`src/rtl/display_pkg.sv`:
```
// Shared types and constants for the display scene scheduler and its pixel helpers.
package display_pkg;

   typedef enum logic [1:0] {
      SCENE_START = 2'd0,
      SCENE_GAME  = 2'd1,
      SCENE_END   = 2'd2
   } scene_e;

   typedef enum logic [1:0] {
      SHOW     = 2'd0,
      FADE_OUT = 2'd1,
      FADE_IN  = 2'd2
   } sched_state_e;

   // Unity gain is a power of two, so scaling is a multiply followed by a shift.
   localparam int unsigned BRIGHT_FULL  = 8;
   localparam int unsigned BRIGHT_SHIFT = 3;

   // Scene code 3 has no ROM behind it.
   function automatic logic scene_legal(input logic [1:0] s);
      return s != 2'd3;
   endfunction

endpackage

```
`src/rtl/rgb_scaler.sv`:
```
// Combinational brightness scaler: each 8-bit channel becomes (c * bright) >> BRIGHT_SHIFT.
module rgb_scaler
   import display_pkg::*;
(
   input  logic [23:0] i_rgb,
   input  logic [3:0]  i_bright,
   output logic [23:0] o_rgb
);

   for (genvar ch = 0; ch < 3; ch++) begin : g_ch
      logic [11:0] prod;

      // 12-bit product; bright never exceeds unity, so the shifted result fits 8 bits.
      assign prod = 12'(i_rgb[ch*8 +: 8]) * 12'(i_bright);
      assign o_rgb[ch*8 +: 8] = 8'(prod >> BRIGHT_SHIFT);
   end

endmodule

```
`src/rtl/display_scene_scheduler.sv`:
```
// Scene selector for the VGA path: picks a frame ROM and fades between scenes on frame starts.
module display_scene_scheduler
   import display_pkg::*;
#(
   parameter int unsigned FRAMES_PER_STEP = 2
) (
   input  logic        i_clk,
   input  logic        i_rst_n,
   input  logic        i_frame_start,
   input  logic        i_valid,
   input  logic        i_req,
   input  logic [1:0]  i_req_scene,
   input  logic [23:0] i_rgb_start,
   input  logic [23:0] i_rgb_game,
   input  logic [23:0] i_rgb_end,
   output logic [1:0]  o_scene,
   output logic        o_busy,
   output logic [3:0]  o_bright,
   output logic [23:0] o_rgb,
   output logic        o_valid
);

   localparam logic [3:0] StepLast   = 4'(FRAMES_PER_STEP - 1);
   localparam logic [3:0] BrightFull = 4'(BRIGHT_FULL);

   sched_state_e state_q, state_d;
   scene_e       scene_q, scene_d;
   scene_e       pend_q, pend_d;
   logic [3:0]   bright_q, bright_d;
   logic [3:0]   step_cnt_q, step_cnt_d;
   logic [23:0]  rgb_q, rgb_d;
   logic         valid_q;

   logic [23:0]  rgb_sel;
   logic [23:0]  rgb_scaled;
   logic         step_evt;
   logic         req_ok;

   assign step_evt = i_frame_start && (step_cnt_q == StepLast);
   assign req_ok   = i_req && scene_legal(i_req_scene) && (i_req_scene != scene_q);

   // Scheduler next state: accept requests in SHOW, step brightness on frame starts in a fade.
   always_comb begin
      state_d    = state_q;
      scene_d    = scene_q;
      pend_d     = pend_q;
      bright_d   = bright_q;
      step_cnt_d = step_cnt_q;

      case (state_q)
         SHOW: begin
            if (req_ok) begin
               pend_d     = scene_e'(i_req_scene);
               step_cnt_d = '0;
               state_d    = FADE_OUT;
            end
         end

         FADE_OUT: begin
            if (step_evt) begin
               step_cnt_d = '0;
               bright_d   = bright_q - 4'd1;
               // Swap scenes while the screen is black.
               if (bright_q == 4'd1) begin
                  scene_d = pend_q;
                  state_d = FADE_IN;
               end
            end else if (i_frame_start) begin
               step_cnt_d = step_cnt_q + 4'd1;
            end
         end

         FADE_IN: begin
            if (step_evt) begin
               step_cnt_d = '0;
               bright_d   = bright_q + 4'd1;
               if (bright_q == BrightFull - 4'd1) begin
                  state_d = SHOW;
               end
            end else if (i_frame_start) begin
               step_cnt_d = step_cnt_q + 4'd1;
            end
         end

         default: begin
            state_d = SHOW;
         end
      endcase
   end

   // Select the ROM pixel for the displayed scene; anything else shows black.
   always_comb begin
      rgb_sel = '0;
      case (scene_q)
         SCENE_START: rgb_sel = i_rgb_start;
         SCENE_GAME:  rgb_sel = i_rgb_game;
         SCENE_END:   rgb_sel = i_rgb_end;
         default:     rgb_sel = '0;
      endcase
   end

   rgb_scaler u_scaler (
      .i_rgb    (rgb_sel),
      .i_bright (bright_q),
      .o_rgb    (rgb_scaled)
   );

   // Blank the DAC outside the active region.
   always_comb begin
      rgb_d = i_valid ? rgb_scaled : '0;
   end

   // State and output registers.
   always_ff @(posedge i_clk or negedge i_rst_n) begin
      if (!i_rst_n) begin
         state_q    <= SHOW;
         scene_q    <= SCENE_START;
         pend_q     <= SCENE_START;
         bright_q   <= BrightFull;
         step_cnt_q <= '0;
         rgb_q      <= '0;
         valid_q    <= 1'b0;
      end else begin
         state_q    <= state_d;
         scene_q    <= scene_d;
         pend_q     <= pend_d;
         bright_q   <= bright_d;
         step_cnt_q <= step_cnt_d;
         rgb_q      <= rgb_d;
         valid_q    <= i_valid;
      end
   end

   assign o_scene  = scene_q;
   assign o_busy   = (state_q != SHOW);
   assign o_bright = bright_q;
   assign o_rgb    = rgb_q;
   assign o_valid  = valid_q;

endmodule

```
`config.mk`:
```
export PLATFORM = ihp-sg13g2
export DESIGN_NAME = display_scene_scheduler
export DESIGN_NICKNAME = d
export VERILOG_FILES = /design/src/rtl/display_pkg.sv /design/src/rtl/rgb_scaler.sv /design/src/rtl/display_scene_scheduler.sv
export SDC_FILE = /design/constraint.sdc
export NUM_CORES = 1
export LEC_CHECK = 0
export BUFFER_PORTS_ARGS = -buffer_cell sg13g2_buf_2
export CORE_ASPECT_RATIO = 0.8
export CORE_UTILIZATION = 35
export CTS_CLUSTER_SIZE = 4
export DETAILED_ROUTE_END_ITERATION = 16
export GPL_TIMING_DRIVEN = 0
export PLACE_DENSITY_LB_ADDON = 0.15
export SYNTH_ARGS = -nofsm -noshare
export SYNTH_HDL_FRONTEND = slang
export SYNTH_SLANG_ARGS = --single-unit
```
`constraint.sdc`:
```
create_clock -name i_clk -period 2.95 [get_ports i_clk]
set_input_delay 0 -clock i_clk [delete_from_list [all_inputs] [get_ports i_clk]]
set_output_delay 0 -clock i_clk [all_outputs]
set_load 0.02 [all_outputs]
```
==> run summary <==
The fraction of the yosys area taken by sequential cells came out at 19.28%. The tightest min-delay check is of the in2reg type. Across every metal layer, demand over resource in global routing totals 9.736%. The run gives 6381 as the number of global-route vias before repair. In the post-synthesis netlist, the biggest area contributors are dfrbpq_1, xnor2_1, mux2_1. The worst-case IR drop observed on VDD is 23.45 mV. Counting every instance in the synthesized netlist gives 797. The fraction of layout instances using a drive strength above 1 was 18.62%; the count of warnings emitted by yosys was 1. The logs give 35 for the distinct cell type count of the synthesized netlist and 41400 um^2 for the die area.

The flow inserted 0 tap cells. Dividing the detail-routed wire length by the instance count gives 31.03 um. The library cells used most frequently in the layout, excluding fill and tap cells, are buf_2, nand2_1, buf_1. The most numerous cell type found on the critical path is buf_2.

The pre-CTS worst setup slack was -0.2785 ns. The critical path runs through a total of 20 cells. The global routing stage identified its most utilized layer as Metal2. The total overflow left after global routing is 0. The number of clock buffers added by TritonCTS is 9.

The cell row count is 39. dfrbpq_1 takes more of the synthesized area than any other cell. The worst setup path is launched from a flip-flop.

The tools report the arrival time of data at the critical path endpoint as 2.80 ns. Walking the worst path, the cells encountered are buf_16 > buf_16 > buf_4 > buf_4 > buf_2 > mux2_1 > mux2_1 > buf_2 > buf_1 > a22oi_1 > o21ai_1 > a21oi_1 > o21ai_1 > buf_2 > nand2b_1 > nand3_1 > a22oi_1 > nor2b_1 > or3_1 > a21oi_2. Fmax: 364.2 MHz. Entering global routing, the biggest net connects 9 pins.

The minimum period implied by the final worst setup slack works out to 2.746 ns. The launch instance of the worst min-delay path was i_req_scene[1]. In this run the mean area of a mapped cell was 12.44 um^2. After layout, the design draws a total of 6.369 mW. The origin of the worst setup path was o_scene[1].

After clock tree synthesis, the clock-pin slew on the worst setup and hold paths is 0.04 ns. The cell depth of the worst min-delay path was 2; the via-per-instance ratio was 6.449. The most common flop cell mapped by yosys was dfrbpq_1. The power density of the placed cells is 544.1 nW/um^2, and the final number of hold-violating endpoints is 0. For the number of remaining DRC errors, the log shows 0. The library cell used most frequently in the layout, excluding fill and tap cells, is buf_2.

Of the total power, the share spent switching nets is 47.01%. The run gives 0 as the remaining number of nets flagged by the antenna check after routing. Counting every sink on the clock net gives 39.

The floorplan die width was 223.2 um. CTS built an H-tree with a depth of 3. 111 I/O pins were placed. The run gives 502 as the DRC marker count from the first detailed-route iteration. The final hold slack is 0.03159 ns. The part of the power in the clock network was 6.4%; the count of buffers inserted at the top-level ports was 110. The first global-routing pass estimated 45.03 mm of wire. The cell internal power dissipation was 3.374 mW.

The number of cells on the worst reg-to-reg path is 20. The analysis attributes to cell leakage a power of 1044 nW. At the later pin of the worst-skew pair, clock insertion delay measures 0.18 ns. On the critical path, the stage with the largest delay is an instance of dfrbpq_1. The max-slew violation count was 0. The run finished with clean final reports. Number of max-fanout violations in the final report: 0. The filler cell count in the final layout is 1835. The path type of the worst setup path is reg2reg. The logs give 30.66 mm for the overall routed net length and 6372 for the total number of vias. The area growth from synthesis to final layout is 18.09%, and the final HPWL from detailed placement is 25.07 mm. Together, buffers and inverters on the worst path number 8. At the end of routability-driven placement, the weighted congestion stood at 0.5566.

The part of the cycle the worst path needs is 93.07%, and the sequential cell area is 1911 um^2. The number of flip-flops and latches in the synthesized netlist was 39. In the global route stage, Metal2 resource usage came out at 20.42%. In this run the critical register-to-register path is launched from o_scene[1].

Once the floorplan was initialized, standard cells occupied 35.83% of the core. The standard cell core area is 27670 um^2. The kind of end point of the critical path is a flip-flop. In the global route stage, Metal3 resource usage came out at 18.04%. Measured against its own limit, the worst slew margin works out to 80.80%. Global routing used 0.3727% of the available Metal4 tracks.

The number of diodes was 0; the biggest cell delay along the critical path was 0.23 ns. In the final design database the tool counted 1068 nets. STA puts the critical path data required time at 3.01 ns. The die is 185.5 um tall. The clock skew was 0.007250 ns. The buffer type at the clock tree root was buf_8. The share of total power dissipated in combinational logic is 76.2%.

Across all setup checks in the final design, the least slack found is 0.2043 ns. TritonCTS built the clock tree. Of all nets on the critical path, the largest fanout is 8. At the pin with the least slew margin, the transition time is 0.4815 ns. The portion of synthesized cell area occupied by the leading cell type was 19.28%; the total of max-cap violations was 0. Initial antenna violation count: 0.

The portion of total power attributed to sequential cells came out at 17.4%. For this design the total switching power over the nets is 2.994 mW. The area of the mapped netlist is 9912 um^2. Summing all multi-input logic gate instances after layout gives 7129 um^2.

For this run, the detailed router's first-pass iteration total came to 5. Counting along the longest clock path gives a buffer depth of 2. For the setup violation total in the final timing report, the log shows 0.

The cell family contributing the most delay on the critical path is buffers and inverters. For the number of nets in the synthesized netlist, the log shows 876.
[cell usage after synthesis (12+ instances only)]
library cell / n
nand2_1: 109
o21ai_1: 72
xnor2_1: 65
nor2_1: 55
a21oi_1: 49
mux2_1: 46
dfrbpq_1: 39
a22oi_1: 38
and2_1: 38
buf_1: 35
nor2b_1: 31
nand3_1: 30
a221oi_1: 20
nand4_1: 19
xor2_1: 18
buf_2: 17
a21o_1: 15
nand2b_1: 15
inv_1: 14
nor3_1: 12
[path summary, 6_finish.rpt]
check                                  end  slack (ns)
max in group asynchronous        pend_q[0]        2.09
worst max register to register   o_rgb[22]        0.20
worst min-delay path             pend_q[1]        0.03
min in group asynchronous        o_rgb[15]        0.24
worst min register to register  o_scene[0]        0.29
worst max-delay path             o_rgb[22]        0.20
[registers in the layout, summed over array words and instances (netlist names)]
signal / cells
pend_q: 2
state_q: 2
step_cnt_q: 4
o_valid: 1
o_scene: 2
o_bright: 4
o_rgb: 24
[cells by family after synthesis]
family | count (synthesis) | share of synthesized area, %
AOI/OAI and AO/OA | 195 | 20.23
and+or+nand+nor | 342 | 29.46
buffers and inverters | 85 | 9.044
xor gates and xnor gates | 83 | 12.16
DFF | 39 | 19.28
muxes | 53 | 9.831
[worst reg2reg max path, delay by kind of cell (launching register included)]
| kind | cells | stage delay [ns] |
|---|---|---|
| AOI/OAI and AO/OA | 6 | 0.65 |
| buffers and inverters | 8 | 1.00 |
| DFF | 1 | 0.23 |
| muxes | 2 | 0.31 |
| and+or+nand+nor | 4 | 0.43 |
[power groups by stage]
stage | registers, mW | logic [mW] | clock network (mW)
floorplan | 1.19 | 3.40 | 0
global placement | 1.12 | 4.41 | 0
detailed placement | 1.12 | 4.57 | 0
CTS | 1.11 | 4.63 | 0.416
global route | 1.12 | 5.34 | 0.438
finish | 1.11 | 4.85 | 0.406
[repair_timing]
| action | 4_1_cts | 5_1_grt |
|---|---|---|
| hold buffers | 1 | 0 |
| resized for setup | 3 | 11 |
| pin swaps | 1 | 10 |
| endpoints found under the hold margin | 1 | 0 |
| setup buffers | 3 | 16 |
| endpoints found under the setup margin | 9 | 10 |
[routing by layer]
metal	vias up	routed length (um)
Metal1	3181	-
Metal2	2886	13340
Metal4	27	1609
Metal5	-	273
Metal3	278	15440
[metrics by stage]
stage               std cells  util [%]    TNS, ns  instance area (um^2)
floorplan                 797         -          0                  9912
global placement          907     39.43          0                 10910
detailed placement        958     40.77     -1.312                 11280
CTS                       972     41.72          0                 11540
global route              988     42.30  -0.009079                 11700
finish                    988     42.30          0                 11700
[area by class of cell]
class,count,share of cell area [%]
plain buffers,70,6.945
clock buffers,9,1.814
clock inverters,1,0.04650
inverters,15,0.7131
multi-input cells,673,60.91
flip-flops and latches,39,16.32
repair buffers,181,13.25
(Power assumes the default switching activity.)
